`src/rtl/dp_patgen_pkg.sv`:
```
// Shared definitions for the pixel-pattern source: pattern mode encodings
// and the stall LFSR seed, taps and step function.
package dp_patgen_pkg;

    typedef enum logic [1:0] {
        PAT_LCG   = 2'd0,
        PAT_RAMP  = 2'd1,
        PAT_BARS  = 2'd2,
        PAT_SOLID = 2'd3
    } pat_mode_e;

    localparam logic [15:0] LFSR_SEED = 16'hACE1;
    // Fibonacci taps 16,14,13,11 expressed as bit positions 15,13,12,10.
    localparam logic [15:0] LFSR_TAPS = 16'hB400;

    function automatic logic [15:0] lfsr_step(input logic [15:0] s);
        return {s[14:0], ^(s & LFSR_TAPS)};
    endfunction

endpackage

```
`src/rtl/dp_lcg_chain.sv`:
```
// Combinational NPIX-step LCG: emits one pixel per step from the low bits of
// each state and returns the state after the last step (32-bit wrap).
module dp_lcg_chain #(
    parameter int unsigned PIXW = 24,
    parameter int unsigned NPIX = 2,
    parameter logic [31:0] LCGA = 32'd1664525,
    parameter logic [31:0] LCGC = 32'd1013904223
) (
    input  logic [31:0]           state,
    output logic [NPIX*PIXW-1:0]  word,
    output logic [31:0]           next_state
);

    logic [31:0] s;

    // Unrolled chain: pixel k takes s_k, then s_(k+1) = LCGA*s_k + LCGC.
    always_comb begin
        s    = state;
        word = '0;
        for (int unsigned k = 0; k < NPIX; k++) begin
            word[k*PIXW +: PIXW] = PIXW'(s);
            s = s * LCGA + LCGC;
        end
        next_state = s;
    end

endmodule

```
`src/rtl/dp_patgen.sv`:
```
// Pixel-pattern source standing in for the DMA pixel FIFO in front of the
// stuffer. Presents a FIFO-style read interface (dout/empty/rden) with a
// priming window after start, optional pseudo-random stalls and a sticky
// underflow flag.
module dp_patgen
    import dp_patgen_pkg::*;
#(
    parameter int unsigned PIXW  = 24,
    parameter int unsigned NPIX  = 2,
    parameter logic [31:0] LCGA  = 32'd1664525,
    parameter logic [31:0] LCGC  = 32'd1013904223,
    parameter int unsigned PRIME = 4
) (
    input  logic                  dpclk,
    input  logic                  reset,
    input  logic                  start,
    input  logic                  rden,
    input  logic [1:0]            mode,
    input  logic [15:0]           hact,
    input  logic [PIXW-1:0]       solid,
    input  logic                  stallen,
    output logic [NPIX*PIXW-1:0]  dout,
    output logic                  empty,
    output logic                  underflow
);

    localparam int unsigned W   = NPIX * PIXW;
    localparam int unsigned CW  = PIXW / 3;
    localparam int unsigned PCW = $clog2(PRIME + 2);

    logic [31:0]    lcg_q;
    logic [31:0]    lcg_next;
    logic [W-1:0]   lcg_word;
    logic [15:0]    x_q;
    logic [15:0]    x_next;
    logic [16:0]    x_sum;
    logic [15:0]    hact_eff;
    logic [PCW-1:0] prime_q;
    logic [15:0]    lfsr_q;
    logic           stall_q;
    logic           rd;
    logic [W-1:0]   pat_word;
    logic [16:0]    pos;
    logic [2:0]     bar;
    logic [PIXW-1:0] pix;

    dp_lcg_chain #(
        .PIXW (PIXW),
        .NPIX (NPIX),
        .LCGA (LCGA),
        .LCGC (LCGC)
    ) u_lcg (
        .state      (lcg_q),
        .word       (lcg_word),
        .next_state (lcg_next)
    );

    assign hact_eff = (hact == 16'd0) ? 16'(NPIX) : hact;
    assign x_sum    = {1'b0, x_q} + 17'(NPIX);
    assign x_next   = (x_sum >= {1'b0, hact_eff}) ? '0 : x_sum[15:0];

    assign empty = (prime_q != '0) | stall_q;
    assign rd    = rden & ~empty & ~start;

    // Pattern word for the current position; the LCG chain and x advance on
    // every read regardless of mode, so only this selection depends on mode.
    always_comb begin
        pat_word = '0;
        pos      = '0;
        bar      = '0;
        pix      = '0;
        for (int unsigned k = 0; k < NPIX; k++) begin
            pos = {1'b0, x_q} + 17'(k);
            bar = 3'({pos, 3'b000} / 20'(hact_eff));
            pix = '0;
            case (pat_mode_e'(mode))
                PAT_LCG:   pix = lcg_word[k*PIXW +: PIXW];
                PAT_RAMP:  begin
                    for (int unsigned i = 0; i < PIXW; i++) begin
                        pix[i] = pos[i % 16];
                    end
                end
                PAT_BARS:  begin
                    pix[2*CW +: CW] = {CW{bar[1]}};
                    pix[CW   +: CW] = {CW{bar[2]}};
                    pix[0    +: CW] = {CW{bar[0]}};
                end
                PAT_SOLID: pix = solid;
                default:   pix = '0;
            endcase
            pat_word[k*PIXW +: PIXW] = pix;
        end
    end

    // Frame state: start restarts the frame, reads advance it, reads while
    // empty only raise the sticky underflow flag.
    always_ff @(posedge dpclk or negedge reset) begin
        if (!reset) begin
            dout      <= '0;
            underflow <= 1'b0;
            lcg_q     <= '0;
            x_q       <= '0;
            prime_q   <= PCW'(PRIME);
        end else if (start) begin
            dout      <= '0;
            underflow <= 1'b0;
            lcg_q     <= '0;
            x_q       <= '0;
            prime_q   <= PCW'(PRIME);
        end else begin
            if (prime_q != '0) begin
                prime_q <= prime_q - 1'b1;
            end
            if (rd) begin
                dout  <= pat_word;
                lcg_q <= lcg_next;
                x_q   <= x_next;
            end else if (rden) begin
                underflow <= 1'b1;
            end
        end
    end

    // Stall generator: free-running LFSR, untouched by start.
    always_ff @(posedge dpclk or negedge reset) begin
        if (!reset) begin
            lfsr_q  <= LFSR_SEED;
            stall_q <= 1'b0;
        end else begin
            lfsr_q  <= lfsr_step(lfsr_q);
            stall_q <= stallen & (lfsr_q[2:0] == 3'b000);
        end
    end

endmodule

```
`config.mk`:
```
export PLATFORM = asap7
export DESIGN_NAME = dp_patgen
export DESIGN_NICKNAME = d
export VERILOG_FILES = /design/src/rtl/dp_patgen_pkg.sv /design/src/rtl/dp_lcg_chain.sv /design/src/rtl/dp_patgen.sv
export SDC_FILE = /design/constraint.sdc
export NUM_CORES = 1
export LEC_CHECK = 0
export BUFFER_PORTS_ARGS = -buffer_cell BUFx4_ASAP7_75t_R
export CAP_MARGIN = 20
export CORE_UTILIZATION = 30
export CORNER = BC
export DETAILED_ROUTE_END_ITERATION = 12
export GPL_ROUTABILITY_DRIVEN = 0
export PLACE_DENSITY = 0.51
export RECOVER_POWER = 25
export SLEW_MARGIN = 0
export SYNTH_ARGS = -nofsm -noshare
export SYNTH_HDL_FRONTEND = slang
export SYNTH_SLANG_ARGS = --single-unit
```
`constraint.sdc`:
```
# times in ps, capacitances in fF
create_clock -name dpclk -period 6530 [get_ports dpclk]
set_input_delay 1632.5 -clock dpclk [delete_from_list [all_inputs] [get_ports dpclk]]
set_output_delay 1632.5 -clock dpclk [all_outputs]
set_load 10 [all_outputs]
```
# Word level (Yosys, flattened, before mapping)
# Index checks and enable logic that the tools add are counted.
# op_classes
add_sub_neg,5
n_mul,2
div_mod_pow,2
n_lt_le_gt_ge,1
eq_ne,4
muxes,15
bitwise,6
reduce_logical,9
# op_table
op,count
$pmux W24 S4,2
$mux W48,2
$add A32 B30 Y32 const B,2
$mul A32 B21 Y32 const B,2
$mux W16,4
$mux W32,2
$div A19 B16 Y20,1
$div A20 B16 Y20,1
$add A16 B1 Y17 const B,1
$add A16 B2 Y17 const B,1
$ge A17 B16 Y1,1
$logic_not A16 Y1,1
$reduce_xor A16 Y1,1
$mux W3,2
$reduce_bool A2 Y1,3
$eq A2 B2 Y1 const B,2
$and A1 B1 Y1,3
$logic_not A3 Y1,1
$mux W1,3
$reduce_bool A3 Y1,1
$sub A3 B1 Y3 const B,1
$eq A2 B1 Y1 const B,1
$logic_not A2 Y1,1
$ne A2 B2 Y1 const B,1
3 further kinds,4
# totals
ff_bits,117
output_inout_bits,50

# Logic depth before layout (Yosys ltp)
# Gate-level depths: netlist of the first run.
# logic_depth
depth_word,7
ltp_mapped,147
mapped_depth_nobuf,134

# Hierarchy
# From an unflattened synthesis of the first run, not the netlist that was laid out.
# unflattened
hier_cells,6444
area_unflattened_um2,747.517
# by_module_without_submodules
module,n_inst,cells_each,area_each_um2,seq_area_each_um2
dp_patgen,1,4523,533.351,43.973
dp_lcg_chain,1,1921,214.166,0.000

# Worst setup path before layout of the first run
# Ideal clock, no wire load.
# synth_path
path_type,input to register
startpoint,in hact[10]
endpoint,reg dout[1]
arrival_time_ps,4806.8
t_required_ps,6524.1
setup_slack_ps,1717.2
cell_stages,143
path_buffers,13
cell_sequence,BUFx4f OR4x1 BUFx3 OR4x1 NAND2x2 BUFx2 FAx1 OR4x1 AND5x1 XNOR2x2 INVx1 FAx1 AO21x1 OR3x1 BUFx4f AND3x1 XNOR2x2 AO221x1 [107 not listed] INVx1 AOI22x1 AO22x1 AO221x1 AOI221x1 OA31x2 OAI21x1 BUFx6f INVx1 AO21x1 XNOR2x1 OA211x2 OA211x2 AO221x1 AND3x1 OR3x2 AO21x1 AO32x1
# synth_between
elab_chain_len,6
# synth_rtl
item,line,source
"start, declared",dp_patgen.sv:19,"input logic [15:0] hact,"
$logic_not A16 Y1,dp_patgen.sv:58,assign hact_eff = (hact == 16'd0) ? 16'(NPIX) : hact;
$mux W16 (*),dp_patgen.sv:58,
$div A19 B16 Y20 (*),dp_patgen.sv:74,"bar = 3'({pos, 3'b000} / 20'(hact_eff));"
$pmux W24 S4 (*),dp_patgen.sv:76,case (pat_mode_e'(mode))
$mux W48 (*),dp_patgen.sv:114,if (rd) begin
$mux W48 (*),dp_patgen.sv:104,end else if (start) begin
"end signal, assigned",dp_patgen.sv:115,dout <= pat_word;
"end, declared",dp_patgen.sv:22,"output logic [NPIX*PIXW-1:0] dout,"
# Mark *: on every way between the ends. The rest lies on a longest branch, timed or not. The select of a mux whose other input is x is not followed.
# A chain may end at the register's enable or synchronous reset.

# Worst setup path in the final report of the first run
# layout_path
startpoint,in hact[8]
endpoint,reg dout[26]
# layout_between
elab_chain_len,6
# layout_rtl
item,line
$logic_not A16 Y1,dp_patgen.sv:58
$mux W16 (*),dp_patgen.sv:58
$div A20 B16 Y20 (*),dp_patgen.sv:74
$pmux W24 S4 (*),dp_patgen.sv:76
$mux W48 (*),dp_patgen.sv:114
$mux W48 (*),dp_patgen.sv:104
# Marks and branches as above.

==> results.py, run 1 <==
metrics = {
    "routing": {
        "wl_m4_um": 1580,
        "wl_um": 18100,
        "wl_per_cell_um": 3.29,
        "drc": 0,
        "wl_m3_um": 8650,
        "wl_m2_um": 7680,
        "drtAntennaViolNets": 0,
        "route.vias.total": 49127,
        "drt_iter0_markers": 1020,
        "drt-vias-per-instance": 8.95,
        "drtPass1Iterations": 6,
    },
    "critical_path": {
        "cp-end-kind": "flop",
        "r2r_slack_ps": 3007,
        "crit-reg2reg-launch": "x_q[15]",
        "slowest_stage": "AOI221x1",
        "required_ps": 6564,
        "start_kind": "input pin",
        "cp_slowest_stage_delay_ps": 74,
        "crit_arrival_ps": 5276,
        "worstSetupPathType": "input pin to flop",
        "worstRegToRegCells": 125,
        "crit_top_cell": "XNOR2x2",
        "r2r_end": "dout[30]",
        "crit_fanout": 48,
    },
    "clock_network": {
        "cts_setup_buffers": 0,
        "clk_latency_ps": 45,
        "path_clk_slew_ps": 16,
        "numClockSinks": 107,
        "root_buffer": "BUFx16f",
        "numCtsBuffers": 9,
        "post_cts_resized": 0,
        "cts_tree": "built",
        "htreeDepth": 3,
        "hold_buffers": 0,
        "clk_path_buf_depth": 2,
    },
    "finish": {
        "synthToLayoutAreaGrowth_pct": 1.38,
        "nets": 5256,
        "final.fill_count": 9412,
        "drive_gt1_share_pct": 44.2,
        "utilization_pct": 30.6,
        "antenna_cells": 0,
    },
    "timing": {
        "tightest_slew_ps": 261,
        "setup_viol": 0,
        "min_period_ps": 5242,
        "max_freq_ghz": 0.191,
        "finClkSkew_ps": 6.14,
        "rsz0062_at_grt": "no",
        "hold_violations": 0,
        "min_period_over_period_pct": 80.3,
        "fin_setup_tns_ps": 0,
        "drv_slew": 0,
        "slew_headroom_pct": 18.5,
    },
    "floorplanning": {
        "core_area_mm2": 0.00202,
        "die_area_mm2": 0.00221,
        "fp-row-count": 166,
        "io-pin-count": 97,
        "fp.dieH_um": 47.1,
        "die_w_um": 47.1,
        "start_util_pct": 30.2,
    },
    "hold_path": {
        "min_from": "lfsr_q[6]",
        "hold_end": "lfsr_q[7]",
        "hp-class": "flop to flop",
        "holdPathStages": 1,
    },
    "synth": {
        "syn_avg_cell_area_um2": 0.118,
        "yosys_register_bits": 107,
        "ys.flop_type": "DFFASRHQNx1",
        "synth_cell_type_count": 58,
        "yosys_warnings": 1,
        "ys_seq_area_share_pct": 6.66,
        "synthCells": 5147,
        "synth_area_um2": 609,
        "synthArstFlopShare_pct": 100,
    },
    "placed_design": {
        "portBuffers": 96,
        "dp_hpwl_um": 13700,
    },
    "grt": {
        "grt_pass1_wl_um": 25900,
        "grt_max_degree": 93,
        "grt_pass1_vias": 41683,
        "grt_overflow_total": 0,
        "gr-usage-all-layers_pct": 9.40,
    },
    "run": {
        "maxCapViolations": 0,
    },
    "status": {
        "status": "finished clean",
    },
}
==> per-stage QoR <==
stage	cell area, um^2	hold WS [ps]	instances	setup WS, ps
after floorplan	614	30.8	5257	1717
after global placement	613	31.4	5476	1326
after detailed placement	613	31.2	5476	1292
after CTS	617	28.5	5491	1329
after global routing	617	29.5	5491	1170
final	617	27.1	5491	1288
==> per-layer routing <==
metal	vias up	share of wire, %	GRT usage [%]
M1	17475	-	-
M2	28720	42	24.2
M3	2792	48	18.8
M4	138	8.7	1.65
M5	2	1.0	0.812
M6	0	0	0
M7	-	0	0
==> cells in the final DEF, fill, tap and decap left out, drive strengths merged, types with 20 or more instances in the layout <==
cell type,instances
AOI221,28
NOR3,42
AO31,35
OAI22,48
INV,420
AND3,191
OA22,23
AO221,81
AO32,64
OR3,163
OA21,272
AO21,390
XOR2,110
OA211,142
TIEHI,109
NOR2,163
AOI21,111
AOI211,30
FA,138
DFFASRHQN,107
AO211,41
AND2,308
NAND2,362
XNOR2,730
AO22,65
MAJ,205
AND4,63
OR4,56
AND5,20
OR2,161
AOI22,27
OAI21,112
OR5,21
OA31,36
NAND3,32
BUF,147
==> flip-flops by register name, indices dropped and copies added (netlist names) <==
signal / cells
dout: 48
lcg_q: 23
lfsr_q: 16
x_q: 15
prime_q: 3
stall_q: 1
underflow: 1
==> worst max path at each step <==
stage | startpoint | end | cells after the start
6_report | hact[8] | dout[26] | 126
5_1_grt | hact[8] | dout[26] | 126
4_1_cts | hact[8] | dout[31] | 126
3_5_place_dp | hact[8] | dout[30] | 126
3_3_place_gp | hact[8] | dout[30] | 126
2_1_floorplan | hact[10] | dout[1] | 143
==> cells in the mapped netlist (62+ instances only) <==
cell type,number,area share (%)
INVx1,416,3.0
MAJx2,205,4.4
DFFASRHQNx1,107,6.7
NOR2x1,162,2.3
NAND2x1,358,5.1
XNOR2x2,711,19
FAx1,138,4.6
OA211x2,142,2.7
AO21x1,386,5.5
OR2x2,161,2.3
AO22x1,62,1.3
AO221x1,81,1.9
AND3x1,189,2.7
BUFx3,71,1.0
AND2x2,308,4.4
OAI21x1,112,2.1
BUFx2,240,2.9
OA21x2,272,4.6
AO32x1,64,1.2
AOI21x1,111,2.1
OR3x1,160,2.3
XOR2x2,110,2.9
==> cell type report <==
type                    count  area [um^2]  area share [%]
well taps                 416         12.1            1.97
repair buffers            137         13.6            2.20
multi-input cells        4285          523            84.7
flip-flops and latches    107         40.6            6.57
clock buffers              10         3.12           0.505
inverters                 419         18.5            3.00
clock inverters             5         1.41           0.229
tie cells                 112         4.90           0.794
==> logic make-up (layout without fill, tap and decap cells) <==
logic type	Yosys count	after routing	synth area share [%]
compound gates	1520	1520	30.5
xor+xnor	840	840	22.2
fa+ha+maj	343	343	9.04
buf+inv	753	571	7.42
flops	107	107	6.66
other cells	2	112	0.0144
simple gates	1582	1582	24.2
==> critical path: cells and delay by family <==
kind                     cells  cell delay, ps
XOR/XNOR                    13             369
AO/OA/AOI/OAI               54            1530
buffers and inverters        7             107
AND/OR/NAND/NOR             41            1221
adder cells (fa/ha/maj)     11             297
Power of run 1 is not shown: default switching activity piles up to over one toggle a cycle in this logic, so the estimate is an artifact.
==> inputs of run 2 (changes only) <==
- PLACE_DENSITY: 0.51 -> 0.52
- clock period: 6530 -> 4580 ps (I/O delays scaled with it)
==> run 2 against run 1 <==
Compared with the run above: final cell count increased by 0.44%; largest cell class unchanged; clock skew decreased by 1.3 ps; utilization is 0.13 points higher; critical path type unchanged; sequential cell count unchanged; via count about the same; clock-buffer cell count is the same; setup slack got worse by 1200 ps.
==> results.py, run 2 (same netlist as run 1, synthesis figures left out) <==
metrics = {
    "status": {
        "status": "finished clean",
    },
    "timing": {
        "setup_ws_ps": 84.4,
        "min_period_ps": 4496,
        "tightest_slew_ps": 315,
        "drv_slew": 0,
        "finClkSkew_ps": 4.85,
        "min_period_over_period_pct": 98.2,
        "max_freq_ghz": 0.222,
        "setup_viol": 0,
        "rsz0062_at_grt": "no",
        "hold_violations": 0,
        "slew_headroom_pct": 1.44,
        "whs_ps": 27.8,
    },
    "floorplanning": {
        "core_area_mm2": 0.00202,
        "fp-row-count": 166,
        "die_area_mm2": 0.00221,
        "die_w_um": 47.1,
        "io-pin-count": 97,
        "fp.dieH_um": 47.1,
        "start_util_pct": 30.2,
    },
    "hold_path": {
        "hp-class": "flop to flop",
    },
    "clock_network": {
        "root_buffer": "BUFx16f",
        "hold_buffers": 0,
        "numCtsBuffers": 9,
        "clk_latency_ps": 43,
        "htreeDepth": 3,
        "numClockSinks": 107,
        "path_clk_slew_ps": 13,
        "clk_path_buf_depth": 2,
        "cts_tree": "built",
    },
    "placed_design": {
        "portBuffers": 96,
        "pre_cts_slack_ps": -14.8,
        "dpl_cell_area_um2": 615,
        "dp_hpwl_um": 13800,
    },
    "finish": {
        "top_register": "dout",
        "final.fill_count": 9367,
        "final_cell_mix": "711 x XNOR2x2, 409 x INVx1, 385 x AO21x1, 357 x NAND2x1, 308 x AND2x2",
        "regArea_um2": 40.6,
        "top_regs": "dout x48, lcg_q x23, lfsr_q x16",
        "nets": 5279,
        "synthToLayoutAreaGrowth_pct": 1.80,
        "largest_reg_flops": 48,
        "layout_commonest_cell": "XNOR2x2",
        "antenna_cells": 0,
        "multi_input_area_um2": 523,
        "drive_gt1_share_pct": 44.6,
        "fin_area_um2": 620,
    },
    "critical_path": {
        "critPathBufInv": 13,
        "required_ps": 4615,
        "slowest_stage": "OR4x2",
        "crit_top_cell": "XNOR2x2",
        "cp-end-kind": "flop",
        "cp_slowest_stage_delay_ps": 51,
        "r2r_slack_ps": 1200,
        "worstSetupPathType": "input pin to flop",
        "crit_family": "compound AO/OA/AOI/OAI gates",
        "start_kind": "input pin",
        "crit_fanout": 22,
        "crit_arrival_ps": 4530,
    },
    "run": {
        "maxCapViolations": 0,
    },
    "grt": {
        "grt_overflow_total": 0,
        "grt_pass1_wl_um": 26100,
        "grt_pass1_vias": 41698,
        "grt_max_degree": 88,
        "gr-usage-all-layers_pct": 9.49,
    },
    "routing": {
        "drtPass1Iterations": 4,
        "wl_um": 18300,
        "route.vias.total": 49129,
        "wl_m4_um": 1630,
        "wl_per_cell_um": 3.32,
        "drt_iter0_markers": 1073,
        "wl_m3_um": 8740,
        "drt-vias-per-instance": 8.91,
        "drtAntennaViolNets": 0,
        "drc": 0,
        "wl_m2_um": 7770,
    },
}
run 2: metal layers:
layer  up-vias  global-route usage [%]  part of all wire (%)
M3        2834                    19.1                    48
M6           0                       0                     0
M5           0                   0.676                  0.89
M7           -                       0                     0
M1       17516                       -                     -
M4         125                    1.56                   8.9
M2       28654                    24.5                    42
run 2: worst paths after layout:
path,from,to,cells past startpoint
hold reg to reg,lfsr_q[3],lfsr_q[4],1
min in group asynchronous,reset,dout[0],1
max in group asynchronous,reset,lfsr_q[0],2
hold / removal,lfsr_q[3],lfsr_q[4],1
setup / recovery,hact[9],dout[6],133
setup reg to reg,x_q[13],dout[6],130
run 2: per-stage QoR:
stage                     utilization (%)  cells  TNS [ps]
after floorplan                         -   5257         0
after global placement               30.5   5496         0
after detailed placement             30.5   5496      -109
after CTS                            30.7   5512         0
after global routing                 30.7   5515         0
final                                30.7   5515         0
run 2: area by class of cell:
class	instances	share of cell area (%)
Clock inverter	6	0.252
Clock buffer	10	0.477
Timing Repair Buffer	159	2.55
Tie cell	112	0.790
Sequential cell	107	6.54
Tap cell	416	1.96
Inverter	419	2.99
Multi-Input combinational cell	4286	84.4
run 2: repair_timing:
item / CTS / global route
setup endpoints to repair: 0 / 16
resized for setup: 0 / 10
setup buffers: 0 / 2
Power of run 2 is left out for the same reason.
==> inputs of run 3 (changes only) <==
- REMOVE_ABC_BUFFERS: default -> 1
==> run 3 against run 2 <==
Compared with the run above: final cell count hardly changed; global-route usage is 0.28 points lower; sequential cell count stayed put; register-to-register slack better by 12 ps; critical endpoint is now dout[28]; utilization hardly changed; sequential share of layout area hardly changed; setup slack better by 9.7 ps; critical path type unchanged; clock-buffer cell count is 1 lower; first-iteration DRC count is 3.9% lower; die area stayed put.
==> results.py, run 3 (same netlist as run 1, synthesis figures left out) <==
metrics = {
    "timing": {
        "finClkSkew_ps": 5.56,
        "whs_ps": 30.8,
        "min_period_ps": 4486,
        "hold_violations": 0,
        "setup_ws_ps": 94.2,
        "setup_viol": 0,
        "tightest_slew_ps": 288,
        "min_period_over_period_pct": 97.9,
        "rsz0062_at_grt": "no",
        "drv_slew": 0,
        "max_freq_ghz": 0.223,
        "slew_headroom_pct": 9.89,
        "fin_setup_tns_ps": 0,
    },
    "clock_network": {
        "cts_tree": "built",
        "htreeDepth": 3,
        "numCtsBuffers": 9,
        "clk_path_buf_depth": 2,
        "numClockSinks": 107,
        "hold_buffers": 0,
        "path_clk_slew_ps": 12,
        "clk_latency_ps": 45,
        "root_buffer": "BUFx16f",
    },
    "routing": {
        "wl_per_cell_um": 3.20,
        "drtAntennaViolNets": 0,
        "drtPass1Iterations": 4,
        "drc": 0,
        "wl_m4_um": 1350,
        "wl_m3_um": 8830,
        "wl_m2_um": 7240,
        "route.vias.total": 48316,
        "drt_iter0_markers": 1031,
        "drt-vias-per-instance": 8.75,
        "wl_um": 17700,
    },
    "finish": {
        "top_regs": "dout x48, lcg_q x23, lfsr_q x16",
        "nets": 5284,
        "fin_area_um2": 620,
        "synthToLayoutAreaGrowth_pct": 1.73,
        "drive_gt1_share_pct": 44.6,
        "layout_commonest_cell": "XNOR2x2",
        "final_cell_mix": "711 x XNOR2x2, 410 x INVx1, 384 x AO21x1, 357 x NAND2x1, 308 x AND2x2",
        "antenna_cells": 0,
        "top_register": "dout",
        "largest_reg_flops": 48,
    },
    "grt": {
        "grt_pass1_wl_um": 25600,
        "gr-usage-all-layers_pct": 9.21,
        "grt_pass1_vias": 42072,
        "grt_max_degree": 76,
        "grt_overflow_total": 0,
    },
    "floorplanning": {
        "start_util_pct": 30.2,
        "core_area_mm2": 0.00202,
        "die_area_mm2": 0.00221,
        "fp-row-count": 166,
        "fp.dieH_um": 47.1,
        "io-pin-count": 97,
        "die_w_um": 47.1,
    },
    "critical_path": {
        "crit_arrival_ps": 4522,
        "worstSetupPathType": "input pin to flop",
        "required_ps": 4616,
        "cp_slowest_stage_delay_ps": 49,
        "start_kind": "input pin",
        "crit_top_cell": "XNOR2x2",
        "crit_fanout": 16,
        "cp-end-kind": "flop",
        "r2r_slack_ps": 1212,
        "slowest_stage": "OR4x1",
    },
    "status": {
        "status": "finished clean",
    },
    "placed_design": {
        "dpl_cell_area_um2": 615,
        "dp_hpwl_um": 13300,
        "pre_cts_slack_ps": -18.6,
        "portBuffers": 96,
    },
    "hold_path": {
        "hp-class": "flop to flop",
    },
    "run": {
        "maxCapViolations": 0,
    },
}
run 3: final timing paths:
path	from	end	cells after the start
hold / removal	lfsr_q[11]	lfsr_q[12]	1
setup / recovery	hact[11]	dout[28]	128
hold reg to reg	lfsr_q[11]	lfsr_q[12]	1
min in group asynchronous	reset	dout[24]	1
setup reg to reg	x_q[15]	dout[28]	126
max in group asynchronous	reset	dout[46]	2
run 3: area by class of cell:
type	instances	area, um^2
Sequential cell	107	40.6
Clock inverter	6	0.816
Tie cell	112	4.90
Multi-Input combinational cell	4286	523
Fill cell	9497	1400
Clock buffer	9	2.89
Timing Repair Buffer	164	16.3
Tap cell	416	12.1
Inverter	419	18.5
run 3: worst max-delay path: cells and delay by family:
kind / cells / cell delay (ps)
xor+xnor: 14 / 419
buf+inv: 8 / 118
fa+ha+maj: 10 / 257
compound gates: 55 / 1400
simple gates: 41 / 1116
run 3: stage by stage:
stage	instances	util [%]
after floorplan	4923	-
after global placement	5497	30.5
after detailed placement	5497	30.5
after CTS	5512	30.7
after global routing	5519	30.7
final	5519	30.7
run 3: routing by layer:
metal / share of wire (%) / vias up / GRT usage (%)
M5: 1.3 / 6 / 0.884
M3: 50 / 2513 / 19.4
M1: - / 17528 / -
M7: 0.051 / - / 0.0449
M4: 7.6 / 139 / 1.34
M2: 41 / 28126 / 22.7
M6: 0.023 / 4 / 0.0223
run 3: what timing repair did:
item,4_1_cts,5_1_grt
gates resized for setup,0,7
setup buffers,0,6
endpoints found under the setup margin,0,22
Power of run 3 is left out for the same reason.
